==> src/rtl/maze_pkg.sv <==
//------------------------------------------------------------------------------
// maze_pkg : shared types and constants for the maze collision logic
// Revision : 1.0
//------------------------------------------------------------------------------
`default_nettype none

package maze_pkg;

  typedef enum logic [1:0] {
    RUN    = 2'd0,
    COMMIT = 2'd1,
    OVER   = 2'd2
  } coll_state_t;

  localparam int         NUM_WALLS = 18;
  localparam int         SCREEN_W  = 640;
  localparam int         SCREEN_H  = 480;
  localparam logic [4:0] NO_HIT    = 5'd31;

endpackage

`default_nettype wire

==> src/rtl/wall_priority_enc.sv <==
//------------------------------------------------------------------------------
// wall_priority_enc : lowest-set-bit encoder, NO_HIT when the mask is empty
// Revision : 1.0
//------------------------------------------------------------------------------
`default_nettype none

module wall_priority_enc #(
  parameter int WIDTH = 18
) (
  input  logic [WIDTH-1:0] mask_i,
  output logic [4:0]       index_o
);
  import maze_pkg::*;

  // Descending scan so the lowest set bit is the last one written.
  always_comb begin
    index_o = NO_HIT;
    for (int i = WIDTH - 1; i >= 0; i--) begin
      if (mask_i[i]) index_o = 5'(i);
    end
  end

endmodule

`default_nettype wire

==> src/rtl/maze_collision_detector.sv <==
//------------------------------------------------------------------------------
// maze_collision_detector : per-frame player/wall overlap, lives and game over
// Revision : 1.0
//------------------------------------------------------------------------------
`default_nettype none

module maze_collision_detector #(
  parameter int         NUM_WALLS   = 18,
  parameter logic [9:0] PLAYER_SIZE = 10'd10,
  parameter int         LIVES       = 3
) (
  input  logic                 clk,
  input  logic                 rst,
  input  logic                 update,
  input  logic [9:0]           xCount,
  input  logic [9:0]           yCount,
  input  logic [NUM_WALLS-1:0] wall,
  input  logic [9:0]           player_x,
  input  logic [9:0]           player_y,
  output logic                 player_px,
  output logic                 collide,
  output logic [NUM_WALLS-1:0] hit_mask,
  output logic [4:0]           hit_index,
  output logic [2:0]           lives,
  output logic                 game_over
);
  import maze_pkg::*;

  coll_state_t          state_q, state_d;
  logic [NUM_WALLS-1:0] acc_mask_q, acc_mask_d;
  logic [NUM_WALLS-1:0] hit_mask_q, hit_mask_d;
  logic [4:0]           hit_index_q, hit_index_d;
  logic [2:0]           lives_q, lives_d;
  logic                 collide_q, collide_d;
  logic                 game_over_q, game_over_d;
  logic                 upd_q;
  logic                 player_px_q;

  logic [9:0]           w_x_end, w_y_end;
  logic                 w_in_box, w_edge;
  logic [NUM_WALLS-1:0] w_hit;
  logic [4:0]           w_enc;

  // Box ends wrap mod 1024, so a box near the right edge matches nothing.
  always_comb begin
    w_x_end  = player_x + PLAYER_SIZE;
    w_y_end  = player_y + PLAYER_SIZE;
    w_in_box = (xCount > player_x) && (xCount < w_x_end) &&
               (yCount > player_y) && (yCount < w_y_end);
    w_hit    = wall & {NUM_WALLS{player_px_q}};
    w_edge   = update & ~upd_q;
  end

  wall_priority_enc #(
    .WIDTH (NUM_WALLS)
  ) u_enc (
    .mask_i  (acc_mask_q),
    .index_o (w_enc)
  );

  always_comb begin
    state_d     = state_q;
    acc_mask_d  = acc_mask_q;
    hit_mask_d  = hit_mask_q;
    hit_index_d = hit_index_q;
    collide_d   = collide_q;
    lives_d     = lives_q;
    game_over_d = game_over_q;
    case (state_q)
      RUN: begin
        acc_mask_d = acc_mask_q | w_hit;
        if (w_edge) state_d = COMMIT;
      end
      COMMIT: begin
        hit_mask_d  = acc_mask_q;
        collide_d   = |acc_mask_q;
        hit_index_d = w_enc;
        acc_mask_d  = w_hit;
        state_d     = RUN;
        // Only a fresh collision (clear frame before it) costs a life.
        if (collide_d && !collide_q && (lives_q != 3'd0)) begin
          lives_d = lives_q - 3'd1;
          if (lives_d == 3'd0) begin
            state_d     = OVER;
            game_over_d = 1'b1;
          end
        end
      end
      OVER: begin
      end
      default: state_d = RUN;
    endcase
  end

  always_ff @(posedge clk) begin
    if (rst) begin
      state_q     <= RUN;
      acc_mask_q  <= '0;
      upd_q       <= 1'b1;
      player_px_q <= 1'b0;
      collide_q   <= 1'b0;
      hit_mask_q  <= '0;
      hit_index_q <= NO_HIT;
      lives_q     <= 3'(LIVES);
      game_over_q <= 1'b0;
    end else begin
      state_q     <= state_d;
      acc_mask_q  <= acc_mask_d;
      upd_q       <= update;
      player_px_q <= w_in_box;
      collide_q   <= collide_d;
      hit_mask_q  <= hit_mask_d;
      hit_index_q <= hit_index_d;
      lives_q     <= lives_d;
      game_over_q <= game_over_d;
    end
  end

  assign player_px = player_px_q;
  assign collide   = collide_q;
  assign hit_mask  = hit_mask_q;
  assign hit_index = hit_index_q;
  assign lives     = lives_q;
  assign game_over = game_over_q;

endmodule

`default_nettype wire

==> config.mk <==
export PLATFORM = ihp-sg13g2
export DESIGN_NAME = maze_collision_detector
export DESIGN_NICKNAME = d
export VERILOG_FILES = /design/src/rtl/maze_pkg.sv /design/src/rtl/wall_priority_enc.sv /design/src/rtl/maze_collision_detector.sv
export SDC_FILE = /design/constraint.sdc
export NUM_CORES = 1
export LEC_CHECK = 0
export BUFFER_PORTS_ARGS = -buffer_cell sg13g2_buf_2
export CORE_MARGIN = 30
export CORE_UTILIZATION = 50
export DETAILED_ROUTE_END_ITERATION = 8
export PLACE_DENSITY = 0.77
export SLEW_MARGIN = 20
export SYNTH_ARGS = -nofsm -noshare
export SYNTH_HDL_FRONTEND = slang
export SYNTH_SLANG_ARGS = --single-unit
==> constraint.sdc <==
create_clock -name clk -period 1.2 [get_ports clk]
set_input_delay 0.18 -clock clk [delete_from_list [all_inputs] [get_ports clk]]
set_output_delay 0.18 -clock clk [all_outputs]
set_load 0.05 [all_outputs]
# Word-level counts from Yosys, hierarchy flattened
# Cells that the tools add are included.
[totals] ff_bits=50 in_bits=61 out_inout_bits=29 word_cells=61
[op_classes] n_eq_ne=3 mux=23 n_addsub=3 n_lt_le_gt_ge=4 reduce_logical=14 bitwise=5
[ops] operator="$mux W5" count=16
[ops] operator="$pmux W18 S2" count=1
[ops] operator="$add A10 B4 Y10 const B" count=2
[ops] operator="$gt A10 B10 Y1" count=2
[ops] operator="$lt A10 B10 Y1" count=2
[ops] operator="$and A18 B18 Y18" count=1
[ops] operator="$or A18 B18 Y18" count=1
[ops] operator="$reduce_or A18 Y1" count=1
[ops] operator="$mux W4" count=2
[ops] operator="$mux W2" count=3
[ops] operator="$pmux W2 S3" count=1
[ops] operator="$logic_and A1 B1 Y1" count=5
[ops] operator="$reduce_and A2 Y1" count=2
[ops] operator="$logic_not A3 Y1" count=1
[ops] operator="$reduce_and A3 Y1" count=1
[ops] operator="$reduce_bool A3 Y1" count=1
[ops] operator="$sub A3 B1 Y3 const B" count=1
[ops] operator="$eq A2 B1 Y1 const B" count=1
[ops] operator="$eq A2 B2 Y1 const B" count=1
[ops] operator="$logic_not A2 Y1" count=1
[ops] operator="$ne A2 B2 Y1 const B" count=1
[ops] operator="$not A1 Y1" count=2
[ops] operator="$reduce_bool A2 Y1" count=1
[ops] operator="$and A1 B1 Y1" count=1
[ops] operator="$logic_not A1 Y1" count=1

# Logic depth before layout (Yosys ltp)
# Gate-level depths: netlist (run 1).
[depth] depth_word=18 ltp_mapped=9 mapped_depth_nobuf=7

# Cells and area by module
# A second synthesis (run 1) with hierarchy kept.
[hier_totals] cells_unflattened=466 area_unflattened_um2=6396.7
[modules_own_cells] mod="maze_collision_detector" area_per_inst_um2=6039.3 instances=1 cells_each=429 seq_area_each_um2=2449.4
[modules_own_cells] mod="wall_priority_enc" area_per_inst_um2=357.4 instances=1 cells_each=37 seq_area_each_um2=0.0

# Worst setup path after synthesis (run 1)
# Ideal clock, no wire load.
[synth_timing] path_type="input -> register" start="input player_y[1]" end="register player_px_q, in the netlist player_px" path_stages=9 t_required_ps=1062 arrival_time_ps=1111 setup_slack_ps=-49 path_cell_list="buf_1 > a21o_1 > and3_1 > buf_2 > nand4_1 > xor2_1 > nand2_1 > nand4_1 > a221oi_1"
[synth_via] elab_chain_cells=3 word_cells_on_any_way=5 cone_classes="add/sub (1); order compare (2); reduce/logical (2)"
[synth_lines] element="start: declaration" line="maze_collision_detector.sv:19" rtl="input logic [9:0] player_y,"
[synth_lines] element="$add A10 B4 Y10 / $gt A10 B10 Y1 (equally long branches)" line="maze_collision_detector.sv:47, maze_collision_detector.sv:49"
[synth_lines] element="$lt A10 B10 Y1 / $logic_and A1 B1 Y1 (equally long branches)" line="maze_collision_detector.sv:49, maze_collision_detector.sv:48"
[synth_lines] element="$logic_and A1 B1 Y1 *" line="maze_collision_detector.sv:49" rtl="(yCount > player_y) && (yCount < w_y_end);"
[synth_lines] element="end signal: assignment" line="maze_collision_detector.sv:110" rtl="player_px_q <= w_in_box;"
[synth_lines] element="end: declaration" line="maze_collision_detector.sv:37" rtl="logic player_px_q;"
# Mark *: on every way between the ends. The rest lies on a longest branch, timed or not.
# A chain may end at the register's enable or synchronous reset.

# Worst setup path after layout (run 1)
[layout_timing] start="register acc_mask_q[4]" end="register lives_q[1], in the netlist lives[1]"
[layout_via] elab_chain_cells=4
[layout_lines] element="start: declaration" line="maze_collision_detector.sv:30" rtl="logic [NUM_WALLS-1:0] acc_mask_q, acc_mask_d;"
[layout_lines] element="start signal: assignment" line="maze_collision_detector.sv:108" rtl="acc_mask_q <= acc_mask_d;"
[layout_lines] element="$reduce_or A18 Y1" line="maze_collision_detector.sv:76" rtl="collide_d = |acc_mask_q;"
[layout_lines] element="$logic_and A1 B1 Y1 (2 in a row)" line="maze_collision_detector.sv:81" rtl="if (collide_d && !collide_q && (lives_q != 3'd0)) begin"
[layout_lines] element="$reduce_and A2 Y1 (no source line)"
[layout_lines] element="end signal: assignment" line="maze_collision_detector.sv:104" rtl="lives_q <= 3'(LIVES);"
[layout_lines] element="end signal: assignment" line="maze_collision_detector.sv:114" rtl="lives_q <= lives_d;"
[layout_lines] element="end: declaration" line="maze_collision_detector.sv:33" rtl="logic [2:0] lives_q, lives_d;"
# No other way between the ends.

==> results of run 1 <==
-- metrics by stage --
step	worst slack, ns	utilization (%)	total power, mW	TNS [ns]
floorplan	-0.00360	-	2.58	-0.00360
global placement	-0.0780	62.6	2.74	-0.195
detailed placement	-0.0999	62.6	2.75	-0.225
CTS	-0.0147	64.3	3.41	-0.0147
global route	-0.116	64.5	3.54	-0.425
finish	-0.0281	64.5	3.41	-0.0281
-- synth_stat cells (all sizes together) (2+ instances only) --
cell type  instances
a21o               9
a21oi             49
a221oi             5
a22oi             27
and2               2
and3               6
buf               31
dfrbpq            50
inv               16
mux2               3
nand2             55
nand2b            34
nand3             14
nand4              9
nor2              43
nor2b             12
nor3              12
nor4               8
o21ai             25
or2                6
or3                4
xnor2             14
-- worst reg2reg max path: cells and delay by family, from the launching register on --
family          cells  stage delay, ns
simple gates        5            0.60
compound gates      2            0.20
flops               1            0.19
buf+inv             1            0.12
-- worst max path at each step --
| stage | end | cells past startpoint |
|---|---|---|
| floorplan | player_px$_SDFF_PP0_ | 9 |
| global placement | player_px$_SDFF_PP0_ | 8 |
| detailed placement | player_px$_SDFF_PP0_ | 9 |
| CTS | lives[1]$_SDFFE_PP1P_ | 8 |
| global route | lives[1]$_SDFFE_PP1P_ | 8 |
| finish | lives[1]$_SDFFE_PP1P_ | 8 |
-- per-layer routing --
metal	up-vias	GRT usage [%]	routed length, um
Metal1	1917	-	-
Metal3	91	9.01	5710
Metal2	1502	18.6	8080
Metal4	0	0	435
Metal5	-	0	0
-- state kept, by name (all words and copies together), names as in the netlist --
signal	flops
hit_mask	18
game_over	1
player_px	1
collide	1
lives	3
acc_mask_q	18
upd_q	1
state_q	2
hit_index	5
-- cells by family (layout without fill, tap and decap cells) --
logic type	Yosys count	after routing	synth area share, %
compound gates	115	115	19.1
xor+xnor	15	15	3.57
buf+inv	47	203	6.87
flops	50	50	40.1
mux	3	3	0.892
other cells	1	50	0.119
simple gates	207	207	29.3
-- cell usage in the layout (no fill, tap or decap), drive strengths merged, types with 3 or more instances in the layout --
cell	synthesis	routed
buf	31	181
nand2	55	55
dfrbpq	50	50
tiehi	1	50
a21oi	49	49
nor2	43	43
nand2b	34	34
a22oi	27	27
o21ai	25	25
inv	16	22
nand3	14	14
xnor2	14	14
nor2b	12	12
nor3	12	12
nand4	9	9
a21o	9	9
nor4	8	8
and3	6	6
or2	6	6
a221oi	5	5
or3	4	4
mux2	3	3
-- power breakdown --
part	switching [mW]	internal [mW]
clock network	0.374	0.292
registers	0.00757	2.24
logic	0.274	0.222
total	0.656	2.75
-- final cells by class --
class	instances	area, um^2
tie	50	363
multi-input combinational	340	3290
timing repair buffer	172	1420
inverter	16	87.1
sequential	50	2450
fill	655	4280
clock buffer	9	131
clock inverter	6	32.7
-- repair_timing --
action	in CTS	in global routing
endpoints found under the setup margin	5	5
setup buffers	1	2
resized for setup	3	2
endpoints found under the hold margin	0	0
pin swaps	0	1
==> summary.md, run 1 <==
| Metric | Value |
|---|---|
| Full die area | `29,100 um^2` |
| H-tree Lvls | `3` |
| Cell family with most CP delay | `simple AND/OR/NAND/NOR gates` |
| Critical path origin | `acc_mask_q[4]$_SDFFE_PP0P_` |
| Crit path launch type | `register` |
| CP endpoint kind | `register` |
| WHS Endpoint | `state_q[0]$_SDFFE_PP0P_` |
| Area leader, netlist | `dfrbpq_1` |
| Max-fanout violation count | `0` |
| Die H | `between 150 and 200 um` |
| RSZ-0062 raised after global routing | `true` |
| WS Path Type | `reg2reg` |
| Mean post-synth cell area | `13.9 um^2` |
| Skew-Pair Late Insertion Delay | `0.23 ns` |
| Max Cap Viol | `0` |
| Setup violators final | `1` |
| PD cells | `438 nW/um^2` |
| Longest Clk Path Bufs | `2` |
| Setup ws final | `-0.0281 ns` |
| Area after DPL | `7550 um^2` |
| Commonest register cell after synthesis | `dfrbpq_1` |
| Arr. time, crit path | `between 1 and 1.5 ns` |
| CTS tree | `built` |
| Fin Clk Skew | `0.00203 ns` |
| Fmax | `0.814 GHz` |
| Clock slew at reported path FFs | `approximately 0.05 ns` |
| Hold Crit Class | `in2reg` |
| Synth Register Bits | `50` |
| Via density | `5.46` |
| Failing checks | `setup timing` |
| Area growth syn-to-layout | `27.4%` |
| Required @ worst endpoint | `~1.3 ns` |
| Critical Path Fanout Max | `3` |
| Buffers added on ports | `89` |
| Share of cells above drive strength 1 | `about 18%` |
| Max incr delay on CP | `roughly 0.19 ns` |
| DR vias | `about 3,500` |
| RePlAce Congestion | `0.544` |
| Reg-to-Reg End | `lives[1]$_SDFFE_PP1P_` |
| Yosys cell types | `33` |
| Ports | `90` |
| Vias in the first global route | `3,458` |
| Initial Util | `50.6%` |
| Reg2reg setup slack | `-0.03 ns` |
| Period minus WS final | `1.23 ns` |
| Post-synthesis sequential area ratio | `about two fifths` |
| Gr ovfl total | `0` |
| Root Driver | `buf_4` |
| Largest net degree at the start of global routing | `9` |
| Fin nets | `700` |
| DRT Pass-1 Iters | `4` |
| ANT nets after route | `0` |
| Outcome | `finished, violations left` |
| Measured slew at the worst slew-check pin | `0.314 ns` |
| # rows | `29` |
| CP bufs+invs | `1` |
| Overall Global Routing Usage | `6.63%` |
| Iter 0 DRT Violations | `210` |
| # DRC | `0` |
| Post-Route WL | `between 10,000 and 15,000 um` |
| Slew headroom | `87.5%` |
| Die Wd | `170 um` |
| CTS Hold Bufs | `0` |
| Period utilisation layout | `102%` |
| Slowest-stage cell, CP | `dfrbpq_1` |
| Critical Path Most Common Cell | `a21o_1` |
| Max-slew violation count | `0` |
| Design area | `around 7800 um^2` |
| TritonCTS Buffers | `9` |
| YS warnings | `1` |
| First-pass GRT wire length | `22,200 um` |
| Sink Count | `50` |
| Worst reg2reg startpoint | `acc_mask_q[4]$_SDFFE_PP0P_` |
| HP Start | `update` |
| Final hold vios | `0` |
| Final std cells w/o fill | `643` |
| Drt wl/cell | `22.1 um` |
| Core footprint | `roughly 12,000 um^2` |
| Reg2reg path depth | `8` |
| Leak Pwr | `roughly 300 nW` |
| N_taps | `0` |
| HPWL Detailed | `12,000 um` |
| Synth area leaders | `dfrbpq_1 40%, a21oi_1 6.8%, nand2_1 6.5%` |
| WHS Path Cells | `3` |
| Placed insts | `625` |
| Antenna violations before repair | `0` |
| Maximum vdd drop | `approximately 6.6 mV` |
| Top cell type's share of synthesized area | `40.1%` |
| Final hold slack | `0.105 ns` |
| N_diodes | `0` |
| Cells after synthesis | `438` |
| Mapped Area | `6100 um^2` |
| CP Cell Sequence | `nor4_2, buf_2, nand4_1, nor3_2, or3_1, or2_1, a21o_1, a21o_1` |
Power figures use the tool's default switching activity.
==> run 2: changes to the inputs <==
SYNTH_HIERARCHICAL = 1   (was default)
==> summary.md, run 2 <==
| Metric | Value |
|---|---|
| YS warnings | `4 (+3)` |
| Commonest cells post-synth | `54 x nand2_1, 50 x dfrbpq_1, 43 x nor2_1` |
| DR vias | `3,847 (+9.6%)` |
| Max Cap Viol | `0 (unchanged)` |
| Period utilisation layout | `94.9% (-7.4 points)` |
| Fillers | `670 (+2.3%)` |
| Clock slew at reported path FFs | `0.05 ns (about the same)` |
| Outcome | `finished, final reports clean` |
| Share of cells above drive strength 1 | `17.5% (-0.030 points)` |
| PD cells | `417 nW/um^2 (-4.9%)` |
| Multi-input gate area | `3490 um^2 (+6.2%)` |
| Overall Global Routing Usage | `6.66% (+0.032 points)` |
| Drt wl/cell | `22.2 um (+0.32%)` |
| Slew headroom | `85.5% (-2.0 points)` |
| Antenna violations before repair | `0 (unchanged)` |
| Leak Pwr | `296 nW (-2.1%)` |
| Period minus WS final | `1.14 ns (-0.0893 ns)` |
| Setup violators final | `0 (-1)` |
| RePlAce Congestion | `0.541 (-0.42%)` |
| First-pass GRT wire length | `23,800 um (+7.2%)` |
| Full die area | `30,000 um^2 (+3.1%)` |
| Area leader, netlist | `dfrbpq_1` |
| Sink Count | `50 (unchanged)` |
| Required @ worst endpoint | `1.32 ns (about the same)` |
| Via density | `5.62 (+3.0%)` |
| Most common cell after layout, fill and taps aside | `buf_2` |
| Post-Route WL | `15,200 um (+6.7%)` |
| Longest Clk Path Bufs | `2 (unchanged)` |
| Buffers added on ports | `89 (unchanged)` |
| Core footprint | `12,400 um^2 (+2.6%)` |
| H-tree Lvls | `3 (unchanged)` |
| Setup ws final | `0.0612 ns (+0.0893 ns)` |
| Die H | `173 um (+1.6%)` |
| Fin Clk Skew | `0.00681 ns (+0.00478 ns)` |
| Cells after synthesis | `466 (+6.4%)` |
| CTS Hold Bufs | `0 (unchanged)` |
| Post-synthesis sequential area ratio | `38.3% (-1.9 points)` |
| Fin nets | `741 (+5.9%)` |
| # DRC | `0 (unchanged)` |
| Arr. time, crit path | `1.26 ns (-0.08 ns)` |
| TritonCTS Buffers | `9 (unchanged)` |
| Max-fanout violation count | `0 (unchanged)` |
| Skew-Pair Late Insertion Delay | `0.23 ns (about the same)` |
| # rows | `29 (unchanged)` |
| WS Path Type | `reg2reg` |
| Measured slew at the worst slew-check pin | `0.364 ns (+0.0494 ns)` |
| Fmax | `0.878 GHz (+7.8%)` |
| Register area | `2450 um^2 (unchanged)` |
| HPWL Detailed | `12,900 um (+7.4%)` |
| Largest net degree at the start of global routing | `9 (unchanged)` |
| DRT Pass-1 Iters | `4 (unchanged)` |
| Area growth syn-to-layout | `27.9%` |
| Crit path launch type | `register` |
| Critical Path Fanout Max | `2 (-1)` |
| Final hold vios | `0 (unchanged)` |
| CP endpoint kind | `register` |
| Synth area leaders | `dfrbpq_1 38%, nand2_1 6.1%, a21oi_1 6.0%` |
| Synth Register Bits | `50 (unchanged)` |
| Most frequent cell after synthesis | `nand2_1` |
| Final std cells w/o fill | `684 (+6.4%)` |
| CTS tree | `built` |
| Initial Util | `51.7% (+1.1 points)` |
| Iter 0 DRT Violations | `240 (+14%)` |
| Root Driver | `buf_4` |
| Mapped Area | `6400 um^2 (+4.8%)` |
| ANT nets after route | `0 (unchanged)` |
| Final hold slack | `0.106 ns (+0.00136 ns)` |
| Yosys cell types | `33 (unchanged)` |
| Most frequent cells in the layout | `94 x buf_2, 90 x buf_1, 54 x nand2_1` |
| Vias in the first global route | `3,735 (+8.0%)` |
| Maximum vdd drop | `9.96 mV (+51%)` |
| Overall power | `3.41 mW (+0.14%)` |
| N_diodes | `0 (unchanged)` |
| N_taps | `0 (unchanged)` |
| Die Wd | `173 um (+1.6%)` |
| Commonest register cell after synthesis | `dfrbpq_1` |
| Final Util | `66.2% (+1.7 points)` |
| Dpl ws | `-0.0689 ns (+0.0310 ns)` |
| Gr ovfl total | `0 (unchanged)` |
| Top cell type's share of synthesized area | `38.3% (-1.9 points)` |
| Ports | `90 (unchanged)` |
| Mean post-synth cell area | `13.7 um^2 (-1.5%)` |
| Max-slew violation count | `0 (unchanged)` |
| Placed insts | `661 (+5.8%)` |
| Hold Crit Class | `in2reg` |
## run 2: metal layers
metal | track usage, % | routed length [um] | vias up
Metal1 | - | - | 2041
Metal2 | 18.2 | 8490 | 1682
Metal3 | 9.41 | 6150 | 124
Metal4 | 0.0291 | 548 | 0
Metal5 | 0 | 0 | -
## run 2: critical path, stage by stage (launching register included)
cell	delay [ns]
dfrbpq_1	0.20
nor4_2	0.15
nand3_1	0.13
buf_4	0.11
buf_1	0.06
buf_1	0.06
buf_1	0.06
buf_1	0.06
buf_1	0.06
nor3_1	0.08
nor3_1	0.05
## run 2: metrics by stage
step / instance area [um^2] / TNS (ns)
finish: 8180 / 0
global route: 8180 / -0.0333
CTS: 8130 / 0
detailed placement: 7910 / -0.0689
global placement: 7910 / -0.0174
floorplan: 6750 / 0
## run 2: worst paths after layout
check                                            startpoint                 endpoint  slack, ns  cells past startpoint
worst max-delay path            acc_mask_q[17]$_SDFFE_PP0P_     collide$_SDFFE_PP0P_       0.06                     10
worst min-delay path                                 update  state_q[0]$_SDFFE_PP0P_       0.11                      3
worst max register to register  acc_mask_q[17]$_SDFFE_PP0P_     collide$_SDFFE_PP0P_       0.06                     10
worst min register to register             upd_q$_SDFF_PP1_  state_q[0]$_SDFFE_PP0P_       0.24                      1
## run 2: report_power, final
part	switching [mW]	internal [mW]	total (mW)
clock	0.372	0.292	0.663
combinational	0.279	0.234	0.514
sequential	0.00741	2.23	2.23
## run 2: area by class of cell
type / count / area share [%]
multi-input cells: 357 / 42.7
flip-flops and latches: 50 / 29.9
repair buffers: 188 / 19.3
tie cells: 50 / 4.44
clock buffers: 9 / 1.60
inverters: 24 / 1.60
clock inverters: 6 / 0.399
## run 2: timing repair
action,CTS,global route
endpoints found under the setup margin,1,5
cloned,0,0
setup buffers,6,2
pin swaps,3,3
resized for setup,1,3
## run 2: kinds of logic after synthesis
group                  Yosys count  synth area share (%)
AND/OR/NAND/NOR                218                  30.2
AO/OA/AOI/OAI                  120                  19.1
buffers and inverters           58                  7.63
flip-flops                      50                  38.3
XOR/XNOR                        14                  3.18
multiplexers                     5                  1.42
other                            1                 0.113
==> run 3: changes to the inputs <==
CELL_PAD_IN_SITES_DETAIL_PLACEMENT = 0   (was default)
CELL_PAD_IN_SITES_GLOBAL_PLACEMENT = 1   (was default)
CORE_MARGIN = 25   (was 30)
CORE_UTILIZATION = 38   (was 50)
==> summary.md, run 3 (synthesis results as in run 2) <==
| Metric | Value |
|---|---|
| Multi-input gate area | `3470 um^2 (-0.52%)` |
| Post-Route WL | `14,700 um (-3.4%)` |
| Crit path launch type | `register` |
| Largest net degree at the start of global routing | `9 (unchanged)` |
| Full die area | `32,300 um^2 (+7.8%)` |
| Most common cell after layout, fill and taps aside | `buf_2` |
| Maximum vdd drop | `6.26 mV (-37%)` |
| Critical Path Fanout Max | `6 (+4)` |
| Period minus WS final | `1.13 ns (-0.0107 ns)` |
| PD cells | `418 nW/um^2 (+0.22%)` |
| Share of cells above drive strength 1 | `17.3% (-0.29 points)` |
| N_taps | `0 (unchanged)` |
| Hold Crit Class | `in2reg` |
| Via density | `5.49 (-2.3%)` |
| Cell family with most CP delay | `compound AO/OA/AOI/OAI gates` |
| Area growth syn-to-layout | `26.8%` |
| Period utilisation layout | `94.0% (-0.89 points)` |
| Sink Count | `50 (unchanged)` |
| Longest Clk Path Bufs | `2 (unchanged)` |
| Root Driver | `buf_4` |
| CP endpoint kind | `register` |
| Die Wd | `180 um (+3.8%)` |
| Arr. time, crit path | `1.25 ns (about the same)` |
| Most frequent cells in the layout | `94 x buf_2, 85 x buf_1, 54 x nand2_1` |
| CTS Hold Bufs | `0 (unchanged)` |
| Fin Clk Skew | `0.00375 ns (-0.00306 ns)` |
| CP Cell Sequence | `buf_1, nor2b_1, o21ai_1, nand3_1, a221oi_1, mux2_1, or2_1` |
| Max-slew violation count | `0 (unchanged)` |
| Required @ worst endpoint | `1.32 ns (about the same)` |
| Max Cap Viol | `0 (unchanged)` |
| Slew headroom | `85.8% (+0.35 points)` |
| Core footprint | `16,100 um^2 (+30%)` |
| Ports | `90 (unchanged)` |
| Slowest-stage cell, CP | `dfrbpq_1` |
| Max incr delay on CP | `0.19 ns (about the same)` |
| Final hold vios | `0 (unchanged)` |
| Final std cells w/o fill | `678 (-0.88%)` |
| Final Util | `50.4% (-16 points)` |
| # DRC | `0 (unchanged)` |
| Overall Global Routing Usage | `6.13% (-0.53 points)` |
| Initial Util | `39.7% (-12 points)` |
| Clock slew at reported path FFs | `0.05 ns (about the same)` |
| Iter 0 DRT Violations | `191 (-20%)` |
| Max-fanout violation count | `0 (unchanged)` |
| TritonCTS Buffers | `9 (unchanged)` |
| DRT Pass-1 Iters | `4 (unchanged)` |
| Leak Pwr | `527 nW (+78%)` |
| Die H | `180 um (+3.8%)` |
| RSZ-0062 raised after global routing | `true` |
| N_diodes | `0 (unchanged)` |
| Buffers added on ports | `89 (unchanged)` |
| # rows | `33 (+14%)` |
| Fin nets | `735 (-0.81%)` |
| Drt wl/cell | `21.6 um (-2.6%)` |
| DR vias | `3,724 (-3.2%)` |
| Outcome | `finished, final reports clean` |
| H-tree Lvls | `3 (unchanged)` |
| Overall power | `3.39 mW (-0.63%)` |
| CTS tree | `built` |
| Register area | `2450 um^2 (unchanged)` |
| Skew-Pair Late Insertion Delay | `0.23 ns (about the same)` |
| Setup violators final | `0 (unchanged)` |
| Measured slew at the worst slew-check pin | `0.355 ns (-0.00882 ns)` |
| First-pass GRT wire length | `22,800 um (-4.2%)` |
| Placed insts | `662 (+0.15%)` |
| Fmax | `0.886 GHz (+0.95%)` |
| HPWL Detailed | `12,600 um (-2.4%)` |
| Fillers | `992 (+48%)` |
| ANT nets after route | `0 (unchanged)` |
| Antenna violations before repair | `0 (unchanged)` |
| WS Path Type | `reg2reg` |
| Gr ovfl total | `0 (unchanged)` |
| CP bufs+invs | `1 (-5)` |
| Setup tns final | `0 ns (unchanged)` |
| RePlAce Congestion | `0.514 (-5.0%)` |
| Vias in the first global route | `3,714 (-0.56%)` |
-- run 3: metal layers --
layer	GRT usage [%]	vias up	part of all wire (%)	wire (um)
Metal5	0	-	0	0
Metal4	0.155	0	4.1	604
Metal3	8.83	97	41	5990
Metal2	16.4	1595	55	8070
Metal1	-	2032	-	-
-- run 3: worst register-to-register path, delay by kind of cell, from the launching register on --
family	cells	stage delay, ns
buffers and inverters	1	0.14
AND/OR/NAND/NOR	3	0.24
AO/OA/AOI/OAI	2	0.31
flip-flops	1	0.19
multiplexers	1	0.13
-- run 3: layout make-up --
class / count / share of cell area (%)
clock buffer: 9 / 1.61
tie: 50 / 4.47
sequential: 50 / 30.2
inverter: 24 / 1.61
multi-input combinational: 357 / 42.8
timing repair buffer: 182 / 18.9
clock inverter: 6 / 0.403
-- run 3: path summary, 6_finish.rpt --
check	depth (start not counted)	startpoint	slack, ns	endpoint
worst max-delay path	7	acc_mask_q[11]$_SDFFE_PP0P_	0.07	hit_index[0]$_SDFFE_PP1P_
worst min-delay path	3	update	0.11	state_q[0]$_SDFFE_PP0P_
worst max register to register	7	acc_mask_q[11]$_SDFFE_PP0P_	0.07	hit_index[0]$_SDFFE_PP1P_
worst min register to register	1	upd_q$_SDFF_PP1_	0.25	state_q[0]$_SDFFE_PP0P_
-- run 3: per-stage QoR --
step           setup WS, ns  instance area, um^2  hold WS, ns
2_1_floorplan        0.0312                 6750        0.224
3_3_place_gp        -0.0554                 7910        0.228
3_5_place_dp        -0.0752                 7910        0.234
4_1_cts              0.0356                 8080       0.0964
5_1_grt             -0.0121                 8110       0.0836
6_report             0.0719                 8110        0.107
-- run 3: repair_timing --
action	4_1_cts	5_1_grt
setup buffers	0	1
gates resized for setup	0	2
setup endpoints to repair	0	5
-- run 3: power by group --
| group | total (mW) | switching, mW | internal, mW |
|---|---|---|---|
| Clock | 0.657 | 0.365 | 0.291 |
| Combinational | 0.499 | 0.272 | 0.226 |
| Sequential | 2.24 | 0.00748 | 2.23 |
| Total | 3.39 | 0.645 | 2.75 |
